This design was run with modified .lib files in place of the original ASAP7 PDK's. Gate delays, capacitances and power were changed (see the excerpt below), so these are not the results of the original ASAP7. The PDK's .lef, .gds and wire RC files are unchanged.

### config.mk
export PLATFORM = asap7
export DESIGN_NAME = apb_regfile_slave
export DESIGN_NICKNAME = d
export VERILOG_FILES = /design/src/rtl/apb_regfile_slave.sv
export SDC_FILE = /design/constraint.sdc
export NUM_CORES = 1
export LEC_CHECK = 0
export BUFFER_PORTS_ARGS = -buffer_cell BUFx2_ASAP7_75t_R
export CORE_MARGIN = 1
export CORE_UTILIZATION = 62
export CORNER = TC
export DETAILED_ROUTE_END_ITERATION = 10
export PLACE_DENSITY = 0.82
export SKIP_CTS_REPAIR_TIMING = 1
export SYNTH_ARGS = -nofsm -noshare
export SYNTH_HDL_FRONTEND = slang
export SYNTH_SLANG_ARGS = --single-unit
export TC_NLDM_LIB_FILES = /design/modified/asap7sc7p5t_AO_RVT_TT_nldm_211120.lib /design/modified/asap7sc7p5t_INVBUF_RVT_TT_nldm_220122.lib /design/modified/asap7sc7p5t_OA_RVT_TT_nldm_211120.lib /design/modified/asap7sc7p5t_SIMPLE_RVT_TT_nldm_211120.lib /design/modified/asap7sc7p5t_SEQ_RVT_TT_nldm_220123.lib
export TNS_END_PERCENT = 5
### constraint.sdc
# times in ps, capacitances in fF
create_clock -name PCLK -period 340 [get_ports PCLK]
set_clock_uncertainty 5 [all_clocks]
set_input_delay 0 -clock PCLK [delete_from_list [all_inputs] [get_ports PCLK]]
set_output_delay 0 -clock PCLK [all_outputs]
set_load 5 [all_outputs]
### src/rtl/apb_regfile_slave.sv
// APB slave with a 16-word register file (ID, 14 general R/W words, WAIT) and programmable wait states.
// Optional PSLVERR reporting is enabled with `define APB_REGFILE_SLVERR_EN.
`timescale 1ns/1ps
module apb_regfile_slave #(
  parameter int                    ADDR_WIDTH = 32,
  parameter int                    DATA_WIDTH = 32,
  parameter logic [DATA_WIDTH-1:0] ID_VALUE   = 32'hA9B0_0300
) (
  input  logic                  PCLK,
  input  logic                  PRESET,
  input  logic                  PSEL,
  input  logic                  PENABLE,
  input  logic                  PWRITE,
  input  logic [ADDR_WIDTH-1:0] PADDR,
  input  logic [DATA_WIDTH-1:0] PWDATA,
  output logic [DATA_WIDTH-1:0] PRDATA,
  output logic                  PREADY,
  output logic                  PSLVERR
);

  typedef enum logic {IDLE, ACCESS} state_t;

  state_t                  state_q, state_d;
  logic [3:0]              wait_q;
  logic [3:0]              cnt_q;
  logic [DATA_WIDTH-1:0]   gp_q [1:14];
  logic [3:0]              idx;
  logic                    err;
  logic                    setup;
  logic                    access_ok;
  logic                    ready_set;
  logic                    complete;
  logic                    do_write;
  logic [DATA_WIDTH-1:0]   rd_val;

  assign idx       = PADDR[5:2];
  assign setup     = PSEL & ~PENABLE;
  assign access_ok = PSEL & PENABLE;
  assign err       = (PADDR[1:0] != 2'b00) || (PADDR[ADDR_WIDTH-1:6] != '0) ||
                     (PWRITE && idx == 4'd0);
  assign do_write  = complete && PWRITE && !err;

  always_comb begin
    rd_val = '0;
    if (idx == 4'd0)       rd_val = ID_VALUE;
    else if (idx == 4'd15) rd_val[3:0] = wait_q;
    else                   rd_val = gp_q[idx];
  end

  // NOTE: every signal written here gets a default first so no latch is inferred.
  always_comb begin
    state_d   = state_q;
    ready_set = 1'b0;
    complete  = 1'b0;
    case (state_q)
      IDLE: begin
        if (setup) begin
          state_d   = ACCESS;
          ready_set = (wait_q == 4'd0);
        end
      end
      ACCESS: begin
        if (!PSEL) begin
          state_d = IDLE;
        end else if (PENABLE) begin
          if (PREADY) begin
            state_d  = IDLE;
            complete = 1'b1;
          end else begin
            // Ready is registered, so it is raised one cycle ahead of the final wait.
            ready_set = (cnt_q <= 4'd1);
          end
        end
      end
      default: state_d = IDLE;
    endcase
  end

  // NOTE: sequential state uses non-blocking assignments so all flops update together.
  always_ff @(posedge PCLK) begin
    if (PRESET) state_q <= IDLE;
    else        state_q <= state_d;
  end

  always_ff @(posedge PCLK) begin
    if (PRESET) begin
      PREADY <= 1'b0;
      PRDATA <= '0;
      cnt_q  <= '0;
      wait_q <= '0;
      // NOTE: the register file is architecturally reset, so the array is cleared here too.
      for (int i = 1; i <= 14; i++) gp_q[i] <= '0;
    end else begin
      PREADY <= ready_set;
      PRDATA <= (ready_set && !PWRITE && !err) ? rd_val : '0;
      if (state_q == IDLE && setup)
        cnt_q <= wait_q;
      else if (state_q == ACCESS && access_ok && !PREADY && cnt_q != 4'd0)
        cnt_q <= cnt_q - 4'd1;
      if (do_write) begin
        if (idx == 4'd15) wait_q    <= PWDATA[3:0];
        else              gp_q[idx] <= PWDATA;
      end
    end
  end

`ifdef APB_REGFILE_SLVERR_EN
  always_ff @(posedge PCLK) begin
    if (PRESET) PSLVERR <= 1'b0;
    else        PSLVERR <= ready_set && err;
  end
`else
  assign PSLVERR = 1'b0;
`endif

endmodule

### asap7_excerpts/config.mk
# From asap7/config.mk (excerpt)
# A value set with ?= is a default, which the design's own settings replace.
export DONT_USE_CELLS          = *x1p*_ASAP7* *xp*_ASAP7*
export DONT_USE_CELLS          += SDF* ICG*
export MIN_ROUTING_LAYER       ?= M2
export MIN_CLK_ROUTING_LAYER   ?= M4
export MAX_ROUTING_LAYER       ?= M7
### asap7_excerpts/tech.lef
# From asap7/lef/asap7_tech_1x_201209.lef (excerpt)
LAYER M1
  TYPE ROUTING ;
  DIRECTION VERTICAL ;
  PITCH 0.036 ;
  WIDTH 0.018 ;
END M1
LAYER M2
  TYPE ROUTING ;
  DIRECTION HORIZONTAL ;
  WIDTH 0.018 ;
  PITCH 0.045 0.036 ;
END M2
LAYER M3
  TYPE ROUTING ;
  DIRECTION VERTICAL ;
  PITCH 0.036 ;
  WIDTH 0.018 ;
END M3
LAYER M4
  TYPE ROUTING ;
  DIRECTION HORIZONTAL ;
  PITCH 0.048 ;
  WIDTH 0.024 ;
END M4
LAYER M5
  TYPE ROUTING ;
  DIRECTION VERTICAL ;
  PITCH 0.048 ;
  WIDTH 0.024 ;
END M5
LAYER M6
  TYPE ROUTING ;
  DIRECTION HORIZONTAL ;
  PITCH 0.064 ;
  WIDTH 0.032 ;
END M6
LAYER M7
  TYPE ROUTING ;
  DIRECTION VERTICAL ;
  PITCH 0.064 ;
  WIDTH 0.032 ;
  TYPE ROUTING ;
  DIRECTION VERTICAL ;
END M7
# From asap7/lef/asap7sc7p5t_28_R_1x_220121a.lef (excerpt)
SITE asap7sc7p5t
  CLASS CORE ;
  SIZE 0.054 BY 0.270 ;
END asap7sc7p5t
### asap7_excerpts/setRC.tcl
# From asap7/setRC.tcl (excerpt)
# Resistance in kohm and capacitance in fF, per um of wire. Final timing uses extracted values instead.
set_layer_rc -layer M2 -resistance 4.62311E-02 -capacitance 1.84542E-01
set_layer_rc -layer M3 -resistance 3.63251E-02 -capacitance 1.53955E-01
set_layer_rc -layer M4 -resistance 2.03083E-02 -capacitance 1.89434E-01
set_layer_rc -layer M5 -resistance 1.93005E-02 -capacitance 1.71593E-01
set_layer_rc -layer M6 -resistance 1.18619E-02 -capacitance 1.76146E-01
set_layer_rc -layer M7 -resistance 1.25311E-02 -capacitance 1.47030E-01
set_wire_rc -signal -resistance 3.23151E-02 -capacitance 1.73323E-01
set_wire_rc -clock -resistance 5.13971E-02 -capacitance 1.44549E-01
### asap7_excerpts/modified/cells.lib
/* modified .lib (not the original values) */
/* Excerpt of the modified library that the flow read. It holds, for a selection of cell families,
   the type with the most instances after synthesis of run 1. Some cells of the worst setup path
   after layout of run 1 are included. Delay tables are given for some arcs of that path, cut to the
   rows and columns near its slews and loads. Of an arc's conditions, only those that set its delay
   on the path are kept. The other tables are samples, cut to their first index points. All files
   have the units and conditions of the first. Everything else is left out. */
/* /design/modified/asap7sc7p5t_AO_RVT_TT_nldm_211120.lib (modified) */
library (asap7sc7p5t_AO_RVT_TT_nldm_211120) {
  delay_model : table_lookup;
  capacitive_load_unit (1,ff);
  leakage_power_unit : "1pW";
  time_unit : "1ps";
  voltage_unit : "1V";
  input_threshold_pct_fall : 50;
  input_threshold_pct_rise : 50;
  nom_voltage : 0.7;
  output_threshold_pct_fall : 50;
  output_threshold_pct_rise : 50;
  slew_lower_threshold_pct_fall : 10;
  slew_lower_threshold_pct_rise : 10;
  slew_upper_threshold_pct_fall : 90;
  slew_upper_threshold_pct_rise : 90;
  lu_table_template (delay_template_7x7_x1) {
    variable_1 : input_net_transition;
    variable_2 : total_output_net_capacitance;
  }
  cell (AO21x1_ASAP7_75t_R) {
    area : 0.08748;
    leakage_power () {
      value : 122.546;
    }
    pin (Y) {
      direction : output;
      function : "(A1 * A2) + (B)";
      max_capacitance : 46.08;
    }
    pin (A1) {
      direction : input;
      capacitance : 0.544905;
    }
    pin (A2) {
      direction : input;
      capacitance : 0.55862;
    }
    pin (B) {
      direction : input;
      capacitance : 0.559322;
    }
  }
  cell (AO21x2_ASAP7_75t_R) {
    area : 0.10206;
    pin (Y) {
      direction : output;
      function : "(A1 * A2) + (B)";
      max_capacitance : 92.16;
      timing () {
        related_pin : "B";
        timing_sense : positive_unate;
        timing_type : combinational;
        when : "(!A1 * A2)";
        cell_rise (delay_template_7x7_x1) {
          index_1 ("10, 20, 40");
          index_2 ("1.44, 2.88, 5.76");
          values ( \
            "15.1792, 18.0454, 23.2303", \
            "18.0026, 20.8458, 26.0599", \
            "22.4217, 25.2406, 30.5962" \
          );
        }
      }
    }
    pin (A1) {
      direction : input;
      capacitance : 0.545212;
    }
    pin (A2) {
      direction : input;
      capacitance : 0.560364;
    }
    pin (B) {
      direction : input;
      capacitance : 0.560997;
    }
  }
}
/* /design/modified/asap7sc7p5t_INVBUF_RVT_TT_nldm_220122.lib (modified) */
library (asap7sc7p5t_INVBUF_RVT_TT_nldm_211120) {
  lu_table_template (delay_template_7x7_x1) {
    variable_1 : input_net_transition;
    variable_2 : total_output_net_capacitance;
  }
  cell (BUFx2_ASAP7_75t_R) {
    area : 0.0729;
    leakage_power () {
      value : 193.725;
    }
    pin (Y) {
      direction : output;
      function : "A";
      max_capacitance : 92.16;
    }
    pin (A) {
      direction : input;
      capacitance : 0.721277;
    }
  }
  cell (BUFx6f_ASAP7_75t_R) {
    area : 0.1458;
    pin (Y) {
      direction : output;
      function : "A";
      max_capacitance : 184.32;
      timing () {
        related_pin : "A";
        timing_sense : positive_unate;
        timing_type : combinational;
        cell_rise (delay_template_7x7_x1) {
          index_1 ("20, 40");
          index_2 ("5.76, 11.52, 23.04, 46.08, 92.16");
          values ( \
            "17.2631, 20.571, 26.7638, 38.8094, 62.8397", \
            "21.2087, 24.553, 30.7768, 42.8482, 66.9269" \
          );
        }
      }
    }
    pin (A) {
      direction : input;
      capacitance : 1.62387;
    }
  }
  cell (INVx1_ASAP7_75t_R) {
    area : 0.04374;
    leakage_power () {
      value : 54.2283;
    }
    pin (Y) {
      direction : output;
      function : "!A";
      max_capacitance : 46.08;
    }
    pin (A) {
      direction : input;
      capacitance : 0.911294;
    }
  }
  cell (INVx2_ASAP7_75t_R) {
    area : 0.05832;
    pin (Y) {
      direction : output;
      function : "!A";
      max_capacitance : 92.16;
      timing () {
        related_pin : "A";
        timing_sense : negative_unate;
        timing_type : combinational;
        cell_rise (delay_template_7x7_x1) {
          index_1 ("20, 40");
          index_2 ("1.44, 2.88, 5.76, 11.52");
          values ( \
            "7.8602, 10.5216, 14.7542, 22.8002", \
            "10.5569, 14.2593, 19.746, 28.1161" \
          );
        }
      }
    }
    pin (A) {
      direction : input;
      capacitance : 1.75343;
    }
  }
}
/* /design/modified/asap7sc7p5t_OA_RVT_TT_nldm_211120.lib (modified) */
library (asap7sc7p5t_OA_RVT_TT_nldm_211120) {
  lu_table_template (delay_template_7x7_x1) {
    variable_1 : input_net_transition;
    variable_2 : total_output_net_capacitance;
  }
  cell (OA211x2_ASAP7_75t_R) {
    area : 0.11664;
    leakage_power () {
      value : 204.395;
    }
    pin (Y) {
      direction : output;
      function : "(A1 * B * C) + (A2 * B * C)";
      max_capacitance : 92.16;
      timing () {
        related_pin : "A1";
        timing_sense : positive_unate;
        timing_type : combinational;
        cell_rise (delay_template_7x7_x1) {
          index_1 ("5, 10, 20");
          index_2 ("1.44, 2.88");
          values ( \
            "25.2677, 29.289", \
            "26.6211, 30.6473", \
            "29.5938, 33.6056" \
          );
        }
      }
    }
    pin (A1) {
      direction : input;
      capacitance : 0.644281;
    }
    pin (A2) {
      direction : input;
      capacitance : 0.682319;
    }
    pin (B) {
      direction : input;
      capacitance : 0.519832;
    }
    pin (C) {
      direction : input;
      capacitance : 0.533879;
    }
  }
}
/* /design/modified/asap7sc7p5t_SIMPLE_RVT_TT_nldm_211120.lib (modified) */
library (asap7sc7p5t_SIMPLE_RVT_TT_nldm_211120) {
  lu_table_template (delay_template_7x7_x1) {
    variable_1 : input_net_transition;
    variable_2 : total_output_net_capacitance;
  }
  power_lut_template (power_template_7x7_x1) {
    variable_1 : input_transition_time;
    variable_2 : total_output_net_capacitance;
  }
  cell (AND3x4_ASAP7_75t_R) {
    area : 0.20412;
    pin (Y) {
      direction : output;
      function : "(A * B * C)";
      max_capacitance : 184.32;
      timing () {
        related_pin : "B";
        timing_sense : positive_unate;
        timing_type : combinational;
        cell_rise (delay_template_7x7_x1) {
          index_1 ("10, 20, 40, 80");
          index_2 ("2.88, 5.76, 11.52");
          values ( \
            "32.8385, 37.7019, 45.7709", \
            "35.7358, 40.5807, 48.6513", \
            "40.8128, 45.6759, 53.8617", \
            "48.5536, 53.5625, 61.8486" \
          );
        }
      }
    }
    pin (A) {
      direction : input;
      capacitance : 1.28344;
    }
    pin (B) {
      direction : input;
      capacitance : 1.22917;
    }
    pin (C) {
      direction : input;
      capacitance : 1.27038;
    }
  }
  cell (AND5x1_ASAP7_75t_R) {
    area : 0.11664;
    leakage_power () {
      value : 64.1621;
    }
    pin (Y) {
      direction : output;
      function : "(A * B * C * D * E)";
      max_capacitance : 368.64;
      timing () {
        related_pin : "B";
        timing_sense : positive_unate;
        timing_type : combinational;
        cell_rise (delay_template_7x7_x1) {
          index_1 ("40, 80, 160, 320");
          index_2 ("5.76, 11.52, 23.04");
          values ( \
            "74.7421, 101.821, 154.352", \
            "83.2055, 110.536, 163.105", \
            "94.5429, 122.14, 175.083", \
            "110.755, 138.454, 191.474" \
          );
        }
      }
      internal_power () {
        related_pin : "E";
        rise_power (power_template_7x7_x1) {
          index_1 ("5, 10");
          index_2 ("5.76, 11.52, 23.04");
          values ( \
            "0.130672, 0.133827, 0.135501", \
            "0.128712, 0.131889, 0.133713" \
          );
        }
      }
    }
    pin (A) {
      direction : input;
      capacitance : 0.664936;
    }
    pin (B) {
      direction : input;
      capacitance : 0.603284;
    }
    pin (C) {
      direction : input;
      capacitance : 0.602087;
    }
    pin (D) {
      direction : input;
      capacitance : 0.603943;
    }
    pin (E) {
      direction : input;
      capacitance : 0.651481;
    }
  }
  cell (AND5x2_ASAP7_75t_R) {
    area : 0.2916;
    pin (Y) {
      direction : output;
      function : "(A * B * C * D * E)";
      max_capacitance : 368.64;
      timing () {
        related_pin : "B";
        timing_sense : positive_unate;
        timing_type : combinational;
        cell_rise (delay_template_7x7_x1) {
          index_1 ("10, 20");
          index_2 ("5.76, 11.52");
          values ( \
            "53.05, 68.142", \
            "55.7801, 70.8744" \
          );
        }
      }
    }
    pin (A) {
      direction : input;
      capacitance : 1.28667;
    }
    pin (B) {
      direction : input;
      capacitance : 1.22417;
    }
    pin (C) {
      direction : input;
      capacitance : 1.26139;
    }
    pin (D) {
      direction : input;
      capacitance : 1.22243;
    }
    pin (E) {
      direction : input;
      capacitance : 1.20606;
    }
  }
  cell (NAND2x1_ASAP7_75t_R) {
    area : 0.08748;
    leakage_power () {
      value : 59.3031;
    }
    pin (Y) {
      direction : output;
      function : "(!A) + (!B)";
      max_capacitance : 46.08;
      timing () {
        related_pin : "A";
        timing_sense : negative_unate;
        timing_type : combinational;
        cell_rise (delay_template_7x7_x1) {
          index_1 ("5, 10, 20");
          index_2 ("0.72, 1.44, 2.88");
          values ( \
            "9.75447, 12.5408, 17.9754", \
            "11.3669, 14.2448, 19.6612", \
            "14.8057, 17.6292, 23.1128" \
          );
        }
      }
    }
    pin (A) {
      direction : input;
      capacitance : 1.16842;
    }
    pin (B) {
      direction : input;
      capacitance : 1.16859;
    }
  }
  cell (NOR2x1_ASAP7_75t_R) {
    area : 0.08748;
    leakage_power () {
      value : 85.3453;
    }
    pin (Y) {
      direction : output;
      function : "(!A * !B)";
      max_capacitance : 46.08;
      timing () {
        related_pin : "A";
        timing_sense : negative_unate;
        timing_type : combinational;
        cell_rise (delay_template_7x7_x1) {
          index_1 ("5, 10");
          index_2 ("0.72, 1.44, 2.88");
          values ( \
            "6.45732, 8.40936, 12.2549", \
            "7.50346, 9.4709, 13.3364" \
          );
        }
      }
      internal_power () {
        related_pin : "B";
        rise_power (power_template_7x7_x1) {
          index_1 ("5, 10");
          index_2 ("0.72, 1.44");
          values ( \
            "0.255451, 0.260457", \
            "0.247352, 0.255055" \
          );
        }
      }
    }
    pin (A) {
      direction : input;
      capacitance : 1.15156;
    }
    pin (B) {
      direction : input;
      capacitance : 1.16976;
    }
  }
  cell (OR3x1_ASAP7_75t_R) {
    area : 0.08748;
    leakage_power () {
      value : 83.9685;
    }
    pin (Y) {
      direction : output;
      function : "(A) + (B) + (C)";
      max_capacitance : 46.08;
      timing () {
        related_pin : "A";
        timing_sense : positive_unate;
        timing_type : combinational;
        cell_rise (delay_template_7x7_x1) {
          index_1 ("5, 10");
          index_2 ("0.72, 1.44, 2.88");
          values ( \
            "10.3777, 12.7647, 17.3009", \
            "11.6847, 14.0672, 18.6106" \
          );
        }
      }
    }
    pin (A) {
      direction : input;
      capacitance : 0.828113;
    }
    pin (B) {
      direction : input;
      capacitance : 0.774287;
    }
    pin (C) {
      direction : input;
      capacitance : 0.774687;
    }
  }
  cell (TIELOx1_ASAP7_75t_R) {
    area : 0.04374;
    leakage_power () {
      value : 2.05293;
    }
    pin (L) {
      direction : output;
      function : "0";
    }
  }
}
/* /design/modified/asap7sc7p5t_SEQ_RVT_TT_nldm_220123.lib (modified) */
library (asap7sc7p5t_SEQ_RVT_TT_nldm_220123) {
  lu_table_template (delay_template_7x7) {
    variable_1 : input_net_transition;
    variable_2 : total_output_net_capacitance;
  }
  power_lut_template (passive_power_template_7x1) {
    variable_1 : input_transition_time;
  }
  cell (DFFHQNx1_ASAP7_75t_R) {
    area : 0.2916;
    leakage_power () {
      value : 199.871;
    }
    pin (QN) {
      direction : output;
      function : "IQN";
      max_capacitance : 46.08;
      timing () {
        related_pin : "CLK";
        timing_sense : non_unate;
        timing_type : rising_edge;
        cell_fall (delay_template_7x7) {
          index_1 ("5, 10, 20");
          index_2 ("0.72, 1.44, 2.88, 5.76");
          values ( \
            "35.8632, 39.997, 46.5665, 56.3832", \
            "37.2369, 41.3695, 47.9396, 57.7567", \
            "39.8213, 43.9551, 50.5239, 60.3434" \
          );
        }
      }
    }
    pin (CLK) {
      direction : input;
      capacitance : 0.560188;
      internal_power () {
        when : "(!D * !QN)";
        fall_power (passive_power_template_7x1) {
          index_1 ("5, 10");
          values ( \
            "0.361517, 0.359355" \
          );
        }
      }
    }
    pin (D) {
      direction : input;
      capacitance : 0.65941;
    }
    ff (IQN,IQNN) {
      clocked_on : "CLK";
      next_state : "!D";
    }
  }
}
Results with the modified .lib:
* Cells and area after synthesis of run 1, for the excerpt's cell types *
cells by type
  cell              number  area (sq um)
  DFFHQNx1          490     142.884
  NOR2x1            461     40.328
  BUFx2             326     23.765
  AND5x1            257     29.976
  AO21x1            255     22.307
  AO21x2            235     23.984
  INVx1             187     8.179
  OA211x2           136     15.863
  NAND2x1           126     11.022
  OR3x1             38      3.324
  BUFx6f            18      2.624
  INVx2             3       0.175
  AND5x2            1       0.292
  AND3x4            1       0.204
  TIELOx1           1       0.044
  other types (24)  536     58.480
  all cells         3071    383.454

* Worst setup path after layout of run 1, arc by arc *
Loads are pin plus wire capacitance. Wire resistance can move a delay away from a plain table lookup.

start of the path
  kind = flip-flop to flip-flop
  clock arrival at the launching flip-flop = 81.5 ps

arcs
  cell      timing arc  edge in and out  wire delay to the input (ps)  input transition (ps)  fanout  load (fF)  arc delay (ps)  output arrival (ps)
  DFFHQNx1  CLK->QN     rise->fall       0.0                           16.8                   2       2.70       48.8            130.3
  INVx2     A->Y        fall->rise       0.2                           27.0                   5       4.46       14.3            144.7
  AND5x2    B->Y        rise->rise       0.3                           18.6                   5       5.17       53.5            198.5
  AND3x4    B->Y        rise->rise       0.8                           38.1                   2       4.53       42.6            241.8
  BUFx6f    A->Y        rise->rise       1.3                           23.1                   10      14.39      20.7            263.8
  BUFx6f    A->Y        rise->rise       5.2                           26.8                   59      48.85      27.7            296.8
  AND5x1    B->Y        rise->rise       29.6                          108.1                  1       0.89       64.0            390.4
  AO21x2    B->Y        rise->rise       0.1                           22.4                   1       0.93       17.5            408.0

at the end point
  arrival = 408.0 ps
  required time = 403.5 ps
  setup slack = -4.5 ps

Results with the modified .lib:
==> metrics.yaml, run 1 <==
run_status:
  outcome: "finished with violations"
  violations: "setup timing"
setup_path:
  endpoint_kind: "flip-flop"
  cpMostUsedCell: "BUFx6f"
  cp_max_fo: 59
  cp.required_ps: 404
  critical_path.top_delay_family: "simple AND/OR/NAND/NOR gates"
  critPathMaxStageDelay_ps: 64
  worstSetupStartpoint: "state_q"
  path_cells: "INVx2 > AND5x2 > AND3x4 > BUFx6f > BUFx6f > AND5x1 > AO21x2"
  arrival_ps: 408
  cp_slowest_cell: "AND5x1"
  startpoint_type: "flip-flop"
  critPathKind: "flip-flop to flip-flop"
  reg2reg_from: "state_q"
  critPathBufInv: 3
detailed_routing:
  drt_iter0_drc: 976
  final_antenna_net_count: 0
  post_drt_wl_per_cell_um: 3.12
  drc_errors: 0
  viasPerCell: 9.39
  drt_pass1_iterations: 7
  via_count: 30800
  routed_wl_mm: 10.2
global_route:
  grt_pass1_wl_mm: 15.0
  grt_usage_pct: 16.0
  overflow: 0
  grt_max_degree: 86
  first_global_vias: 26300
yosys:
  synthCells: 3071
  synth_top_area_share_pct: 37.3
  avgSynthCellArea_um2: 0.125
  synth_ff_type: "DFFHQNx1"
  netlist_area_um2: 383
  synth_common_cells: "DFFHQNx1 (490), NOR2x1 (461), BUFx2 (326), AND5x1 (257), AO21x1 (255)"
  syn_nets: 3140
  synth.area.top_cells: "DFFHQNx1 (37%), NOR2x1 (11%), AND5x1 (7.8%)"
  ys_ff_latch: 490
  ys_seq_area_share_pct: 37.3
  synthMostInstantiatedCell: "DFFHQNx1"
  synth_cell_type_count: 39
  synth_top_area_cell: "DFFHQNx1"
  async_reset_ff_share_pct: 0
  yosysWarnings: 3
pwr:
  ir_worst_vdd_v: 0.00492
  seqPwrFrac_pct: 43.9
  power.switching_mw: 0.932
  switching_share_pct: 38.1
  combPwrFrac_pct: 12.8
  p_int_mw: 1.52
  p_leak_nw: 397
  clkPwrFrac_pct: 43.3
  power_per_cell_area_nw_per_um2: 6130
timing:
  drv_slew: 0
  final_hold_viol_count: 0
  setup_viol: 17
  fin_ws_ps: -4.54
  post-route-period-util_pct: 101
  slew_headroom_pct: 21.3
  tightestPinTransition_ps: 252
  period_needed_ps: 345
  fmax_mhz: 2900
  rsz0062_at_grt: "true"
die:
  die_h_um: 26.9
  pin_count: 103
  row_count: 91
  start_util_pct: 62.8
  die-area_um2: 722
  die_x_um: 26.9
  core_area_um2: 610
final_layout:
  post-route-util_pct: 65.4
  final_nets: 3147
  num-fill-cells: 3003
  multiInputGateArea_um2: 202
  antennaDiodeCount: 0
  area_delta_synth_final_pct: 4.17
  seqCellArea_um2: 143
  drive_above_1_share_pct: 29.7
cts:
  clock_latency_ps: 82
  cts_sinks: 490
  cts_tree: "built"
  clockBufferDepth: 3
  path_clk_slew_ps: 17
  numCtsBuffers: 23
  htreeDepth: 1
  ctsRootBufferMaster: "BUFx8"
placed_design:
  place.gp.congestion: 0.604
  io_buffers: 101
  hpwlAfterDp_mm: 5.90
  place_ws_ps: 17.4
job:
  cap_violations: 0
worst_hold_path:
  hp-class: "input pin to flip-flop"
  worstHoldStart: "PADDR[28]"
-- power groups by stage --
stage	clock network, mW	registers (mW)	logic (mW)
after floorplan	0	1.12	0.233
after global placement	0	1.12	0.282
after detailed placement	0	1.12	0.284
after CTS	1.05	1.08	0.285
after global routing	1.10	1.08	0.319
final	1.06	1.08	0.313
-- cell families (layout without fill, tap and decap cells) --
| logic type | Yosys count | after routing | synth area share, % |
|---|---|---|---|
| AOI/OAI and AO/OA | 793 | 793 | 21.8 |
| DFF | 490 | 490 | 37.3 |
| other | 1 | 1 | 0.0114 |
| buffers and inverters | 570 | 593 | 10.0 |
| and+or+nand+nor | 1217 | 1217 | 30.9 |
-- cells in the final DEF, fill, tap and decap left out, drive strengths merged, types with 21 or more instances in the layout --
cell	Yosys	routed
OR2	32	32
OAI22	39	39
AO21	490	490
BUF	380	397
NOR2	461	461
OR4	21	21
AO221	23	23
OA21	55	55
NAND2	128	128
OA211	136	136
DFFHQN	490	490
AND5	258	258
AND3	25	25
OAI21	31	31
AND2	35	35
OR3	38	38
INV	190	194
AND4	204	204
-- path summary, 6_finish.rpt --
kind,end,slack (ps),depth (start not counted)
setup / recovery,gp_q[10][5],-5,7
hold / removal,wait_q[0],2,6
setup reg to reg,gp_q[10][5],-5,7
hold reg to reg,gp_q[12][1],52,2
-- worst min-delay path, delay by kind of cell --
kind,cells,cell delay (ps)
simple gates,3,57
buf+inv,2,25
compound gates,1,18
-- layout make-up --
| class | count | area share [%] |
|---|---|---|
| Clock buffer | 35 | 2.17 |
| Tie cell | 1 | 0.0110 |
| Tap cell | 182 | 1.33 |
| Clock inverter | 6 | 0.259 |
| Inverter | 190 | 2.10 |
| Sequential cell | 490 | 35.8 |
| Multi-Input combinational cell | 2010 | 50.7 |
| Timing Repair Buffer | 362 | 7.69 |
-- layer usage --
| layer | vias up | part of all wire, % | track usage, % | wire (um) |
|---|---|---|---|---|
| M7 | - | 0 | 0 | 0 |
| M6 | 0 | 0.049 | 0 | 5 |
| M5 | 8 | 2.5 | 2.62 | 256 |
| M4 | 268 | 19 | 5.58 | 1970 |
| M3 | 3340 | 48 | 32.1 | 4870 |
| M2 | 16100 | 31 | 38.0 | 3130 |
| M1 | 11000 | - | - | - |
-- registers in the layout, indices dropped and copies added (netlist names) --
name     flops
cnt_q        4
state_q      1
wait_q       4
gp_q       448
PREADY       1
PRDATA      32
-- per-stage QoR --
stage	TNS [ps]	hold WS (ps)	total power, mW	std cells	instance area, um2
floorplan	0	1.10	1.35	3071	383
global placement	0	28.3	1.40	3088	379
detailed placement	0	28.8	1.40	3088	379
CTS	0	-58.2	2.41	3129	388
global route	-11.0	0.758	2.49	3276	399
finish	-23.3	2.31	2.45	3276	399
Power figures use the tool's default switching activity.
==> inputs of run 2 (changes only) <==
--- a/config.mk
+++ b/config.mk
@@ -6,11 +6,13 @@
 export NUM_CORES = 1
 export LEC_CHECK = 0
 export BUFFER_PORTS_ARGS = -buffer_cell BUFx2_ASAP7_75t_R
+export CELL_PAD_IN_SITES_DETAIL_PLACEMENT = 2
+export CELL_PAD_IN_SITES_GLOBAL_PLACEMENT = 2
 export CORE_MARGIN = 1
-export CORE_UTILIZATION = 62
+export CORE_UTILIZATION = 41
 export CORNER = TC
 export DETAILED_ROUTE_END_ITERATION = 10
-export PLACE_DENSITY = 0.82
+export PLACE_DENSITY_LB_ADDON = 0.1
 export SKIP_CTS_REPAIR_TIMING = 1
 export SYNTH_ARGS = -nofsm -noshare
 export SYNTH_HDL_FRONTEND = slang
Results with the modified .lib:
==> metrics.yaml, run 2 (synthesized netlist as in run 1, its figures left out) <==
global_route:
  grt_max_degree: 123  # was 86
  grt_usage_pct: 13.7  # was 16.0%
  first_global_vias: 28000  # was 26.3k
  grt_pass1_wl_mm: 18.0  # was 15.0 mm
  overflow: 0  # unchanged
cts:
  cts_sinks: 490  # unchanged
  ctsRootBufferMaster: "BUFx8"  # unchanged
  clockBufferDepth: 3  # unchanged
  clock_latency_ps: 83  # was 82 ps
  htreeDepth: 1  # unchanged
  path_clk_slew_ps: 21  # was 17 ps
  numCtsBuffers: 25  # was 23
  cts_tree: "built"  # unchanged
detailed_routing:
  post_drt_wl_per_cell_um: 3.81  # was 3.12 um
  drt_iter0_drc: 660  # was 976
  drt_pass1_iterations: 6  # was 7
  routed_wl_mm: 12.9  # was 10.2 mm
  viasPerCell: 9.31  # was 9.39
  final_antenna_net_count: 0  # unchanged
  drc_errors: 0  # unchanged
  via_count: 31500  # was 30.8k
final_layout:
  drive_above_1_share_pct: 30.6  # was 29.7%
  area_delta_synth_final_pct: 6.44  # was 4.17%
  antennaDiodeCount: 0  # unchanged
  stdcell_count: 3390  # was 3276
  final_cell_mix: "DFFHQNx1 (490), NOR2x1 (461), AO21x1 (255)"  # was DFFHQNx1 (490), NOR2x1 (461), AO21x1 (255), AND5x1 (255), BUFx2 (249)
  num-fill-cells: 5761  # was 3003
  largest_reg_flops: 448  # unchanged
  post-route-util_pct: 44.2  # was 65.4%
  top_register: "gp_q"  # unchanged
  reg_top3: "gp_q x448, PRDATA x32"  # unchanged
  final_common_cell: "DFFHQNx1"  # unchanged
  final_nets: 3164  # was 3147
setup_path:
  cp_max_fo: 70  # was 59
  endpoint_kind: "flip-flop"  # unchanged
  startpoint_type: "flip-flop"  # unchanged
  critPathKind: "flip-flop to flip-flop"  # unchanged
  arrival_ps: 423  # was 408 ps
  cp.required_ps: 402  # was 404 ps
pwr:
  power.switching_mw: 0.955  # was 0.932 mW
  seqPwrFrac_pct: 43.2  # was 43.9%
  switching_share_pct: 38.2  # was 38.1%
  ir_worst_vdd_v: 0.00513  # was 0.00492 V
  combPwrFrac_pct: 13.3  # was 12.8%
  p_int_mw: 1.55  # was 1.52 mW
  p_leak_nw: 409  # was 397 nW
  clkPwrFrac_pct: 43.5  # was 43.3%
  power_per_cell_area_nw_per_um2: 6130  # about the same
die:
  die_h_um: 32.6  # was 26.9 um
  row_count: 112  # was 91
  core_area_um2: 923  # was 610 um2
  die-area_um2: 1060  # was 722 um2
  die_x_um: 32.6  # was 26.9 um
  start_util_pct: 41.6  # was 62.8%
  pin_count: 103  # unchanged
timing:
  period_needed_ps: 361  # was 345 ps
  rsz0062_at_grt: "true"  # unchanged
  drv_slew: 10  # was 0
  fmax_mhz: 2770  # was 2900 MHz
  tightestPinTransition_ps: 328  # was 252 ps
  final_hold_viol_count: 0  # unchanged
  fin_ws_ps: -21.0  # was -4.54 ps
  slew_headroom_pct: -2.36  # was 21.3%
  post-route-period-util_pct: 106  # was 101%
  setup_viol: 89  # was 17
placed_design:
  dp.cells: 3199  # was 3088
  io_buffers: 101  # unchanged
  place_ws_ps: 14.2  # was 17.4 ps
  hpwlAfterDp_mm: 7.46  # was 5.90 mm
  place.gp.congestion: 0.570  # was 0.604
run_status:
  violations: "slew limit, setup timing"  # was setup timing
  outcome: "finished with violations"  # unchanged
worst_hold_path:
  hp-class: "input pin to flip-flop"  # unchanged
job:
  cap_violations: 0  # unchanged
-- run 2: path summary, 6_finish.rpt --
path	from	endpoint	slack, ps	cells after the start
hold reg to reg	wait_q[3]	wait_q[3]	48	1
setup reg to reg	PREADY	gp_q[6][21]	-21	7
hold / removal	PWDATA[11]	gp_q[1][11]	3	6
setup / recovery	PREADY	gp_q[6][21]	-21	7
-- run 2: layout make-up --
cell class | count | area [um2] | area share (%)
multi-input cells | 2010 | 206 | 50.4
clock buffers | 38 | 9.40 | 2.30
flip-flops and latches | 490 | 143 | 35.0
well taps | 281 | 8.19 | 2.01
tie cells | 1 | 0.0437 | 0.0107
clock inverters | 3 | 0.233 | 0.0572
inverters | 190 | 8.37 | 2.05
repair buffers | 377 | 33.5 | 8.20
-- run 2: stage by stage --
stage / cell area, um2 / hold slack (ps) / total power [mW] / setup TNS [ps]
after floorplan: 383 / 1.10 / 1.35 / 0
after global placement: 384 / 29.3 / 1.42 / 0
after detailed placement: 384 / 29.7 / 1.42 / 0
after CTS: 393 / -60.3 / 2.48 / 0
after global routing: 408 / 1.46 / 2.56 / -753
final: 408 / 2.98 / 2.50 / -1026
-- run 2: per-layer routing --
layer	track usage [%]	routed length (um)	vias up
M4	3.25	1130	180
M7	0	0	-
M2	32.0	5080	18500
M3	29.4	6490	1794
M6	0	2	0
M5	1.66	226	3
M1	-	-	11100
-- run 2: worst max-delay path, cell delays in order, from the launching register on --
cell and delay [ps]:
DFFHQNx1 52, INVx2 11, AND5x2 51, AND3x4 51
BUFx3 23, BUFx24 19, AND5x1 68, AO21x2 17
-- run 2: power groups by stage --
stage | Sequential, mW | Clock, mW | Combinational, mW
after floorplan | 1.12 | 0 | 0.233
after global placement | 1.12 | 0 | 0.300
after detailed placement | 1.12 | 0 | 0.302
after CTS | 1.08 | 1.09 | 0.302
after global routing | 1.08 | 1.14 | 0.342
final | 1.08 | 1.09 | 0.333
==> inputs of run 3 (changes only) <==
--- a/config.mk
+++ b/config.mk
@@ -9,7 +9,7 @@
 export CELL_PAD_IN_SITES_DETAIL_PLACEMENT = 2
 export CELL_PAD_IN_SITES_GLOBAL_PLACEMENT = 2
 export CORE_MARGIN = 1
-export CORE_UTILIZATION = 41
+export CORE_UTILIZATION = 45
 export CORNER = TC
 export DETAILED_ROUTE_END_ITERATION = 10
 export PLACE_DENSITY_LB_ADDON = 0.1
==> constraint.sdc (replaced) <==
# times in ps, capacitances in fF
create_clock -name PCLK -period 429 [get_ports PCLK]
set_clock_uncertainty 5 [all_clocks]
set_input_delay 0 -clock PCLK [delete_from_list [all_inputs] [get_ports PCLK]]
set_output_delay 0 -clock PCLK [all_outputs]
set_load 5 [all_outputs]
Results with the modified .lib:
==> metrics.yaml, run 3 (synthesized netlist as in run 1, its figures left out) <==
run_status:
  outcome: "finished clean"  # was finished with violations
final_layout:
  largest_reg_flops: 448  # unchanged
  drive_above_1_share_pct: 29.6  # was 30.6%
  antennaDiodeCount: 0  # unchanged
  reg_top3: "gp_q x448, PRDATA x32"  # unchanged
  num-fill-cells: 5449  # was 5761
  final_cell_mix: "DFFHQNx1 (490), NOR2x1 (461), AND5x1 (257)"  # was DFFHQNx1 (490), NOR2x1 (461), AO21x1 (255)
  design_area_um2: 403  # was 408 um2
  area_delta_synth_final_pct: 5.02  # was 6.44%
  final_common_cell: "DFFHQNx1"  # unchanged
  final_nets: 3147  # was 3164
  top_register: "gp_q"  # unchanged
detailed_routing:
  final_antenna_net_count: 0  # unchanged
  post_drt_wl_per_cell_um: 3.74  # was 3.81 um
  viasPerCell: 9.37  # was 9.31
  dr_wl_m3_mm: 6.29  # was 6.49 mm
  drt_iter0_drc: 700  # was 660
  via_count: 31500  # about the same
  routed_wl_mm: 12.6  # was 12.9 mm
  drt_pass1_iterations: 6  # unchanged
  wl_m4_mm: 1.34  # was 1.13 mm
  m2_length_mm: 4.74  # was 5.08 mm
  drc_errors: 0  # unchanged
worst_hold_path:
  hp-class: "input pin to flip-flop"  # unchanged
  hold_depth: 6  # unchanged
  worstHoldStart: "PWDATA[16]"  # was PWDATA[11]
  hold_path_end: "gp_q[13][16]"  # was gp_q[1][11]
timing:
  fmax_mhz: 2570  # was 2770 MHz
  drv_slew: 0  # was 10
  post-route-period-util_pct: 90.8  # was 106%
  slew_headroom_pct: 9.46  # was -2.36%
  rsz0062_at_grt: "false"  # was true
  setup_viol: 0  # was 89
  final_hold_viol_count: 0  # unchanged
  tightestPinTransition_ps: 290  # was 328 ps
  period_needed_ps: 390  # was 361 ps
  tns_ps: 0  # was -1026 ps
placed_design:
  placed_area_um2: 381  # was 384 um2
  hpwlAfterDp_mm: 7.24  # was 7.46 mm
  io_buffers: 101  # unchanged
  place.gp.congestion: 0.573  # was 0.570
global_route:
  grt_usage_pct: 14.8  # was 13.7%
  grt_pass1_wl_mm: 17.8  # was 18.0 mm
  grt_max_degree: 113  # was 123
  first_global_vias: 28000  # about the same
  overflow: 0  # unchanged
setup_path:
  endpoint_kind: "flip-flop"  # unchanged
  path_cells: "INVx2 > AND5x2 > AND3x4 > BUFx10 > AND5x1 > AO21x2"  # was INVx2 > AND5x2 > AND3x4 > BUFx3 > BUFx24 > AND5x1 > AO21x2
  critPathKind: "flip-flop to flip-flop"  # unchanged
  reg2reg_to: "gp_q[10][28]"  # was gp_q[6][21]
  arrival_ps: 452  # was 423 ps
  critPathBufInv: 2  # was 3
  startpoint_type: "flip-flop"  # unchanged
  cp_slowest_cell: "AND5x1"  # unchanged
  reg2reg_from: "state_q"  # was PREADY
  critPathMaxStageDelay_ps: 70  # was 68 ps
  rr_worst_depth: 6  # was 7
  critical_path.top_delay_family: "simple AND/OR/NAND/NOR gates"  # unchanged
  cp_max_fo: 67  # was 70
  r2r_slack_ps: 39  # was -21 ps
  cp.required_ps: 491  # was 402 ps
pwr:
  power_per_cell_area_nw_per_um2: 4970  # was 6130 nW/um2
  p_leak_nw: 400  # was 409 nW
  power_mw: 2.00  # was 2.50 mW
  ir_worst_vdd_v: 0.00374  # was 0.00513 V
die:
  pin_count: 103  # unchanged
  row_count: 107  # was 112
  start_util_pct: 45.5  # was 41.6%
  die_h_um: 31.2  # was 32.6 um
  die-area_um2: 973  # was 1060 um2
  core_area_um2: 842  # was 923 um2
  die_x_um: 31.2  # was 32.6 um
cts:
  cts_sinks: 490  # unchanged
  path_clk_slew_ps: 23  # was 21 ps
  numCtsBuffers: 25  # unchanged
  cts_tree: "built"  # unchanged
  htreeDepth: 1  # unchanged
  clock_latency_ps: 86  # was 83 ps
  clockBufferDepth: 3  # unchanged
  ctsRootBufferMaster: "BUFx8"  # unchanged
job:
  cap_violations: 0  # unchanged
## run 3: worst register-to-register path, delay by kind of cell (launching register included)
| kind | cells | stage delay, ps |
|---|---|---|
| DFF | 1 | 60 |
| and+or+nand+nor | 3 | 236 |
| buffers and inverters | 2 | 57 |
| AOI/OAI and AO/OA | 1 | 17 |
## run 3: final cells by class
cell class                      instances  area (um2)  area share [%]
Sequential cell                       490         143            35.5
Timing Repair Buffer                  360        31.2            7.75
Tie cell                                1      0.0437          0.0109
Tap cell                              268        7.81            1.94
Inverter                              190        8.37            2.08
Clock buffer                           36        9.58            2.38
Clock inverter                          6       0.729           0.181
Multi-Input combinational cell       2010         202            50.2
## run 3: worst max-delay path by stage
stage	from	end	slack (ps)	cells past startpoint
6_report	state_q	gp_q[10][28]	39	6
5_1_grt	state_q	gp_q[5][28]	38	6
4_1_cts	state_q	gp_q[6][26]	80	6
3_5_place_dp	PADDR[3]	gp_q[11][30]	81	8
3_3_place_gp	PADDR[3]	gp_q[9][31]	77	6
2_1_floorplan	PREADY	gp_q[7][30]	136	7
## run 3: where the power goes
part / internal (mW) / switching (mW) / leakage [nW]
clock: 0.319 / 0.570 / 21.7
sequential: 0.853 / 0.00150 / 93.2
combinational: 0.0623 / 0.195 / 285
## run 3: stage by stage
step	hold slack [ps]	utilization (%)	instances	setup slack (ps)
floorplan	1.10	-	3071	136
global placement	28.0	45.2	3166	77.2
detailed placement	29.5	45.2	3166	81.2
CTS	-62.2	46.4	3208	79.8
global route	-3.20	47.8	3361	38.4
finish	2.91	47.8	3361	39.4
## run 3: routing by layer
| metal | track usage, % | up-vias |
|---|---|---|
| M7 | 0 | - |
| M6 | 0 | 0 |
| M5 | 1.70 | 2 |
| M4 | 3.91 | 166 |
| M3 | 31.6 | 2019 |
| M2 | 34.4 | 18300 |
| M1 | - | 11000 |
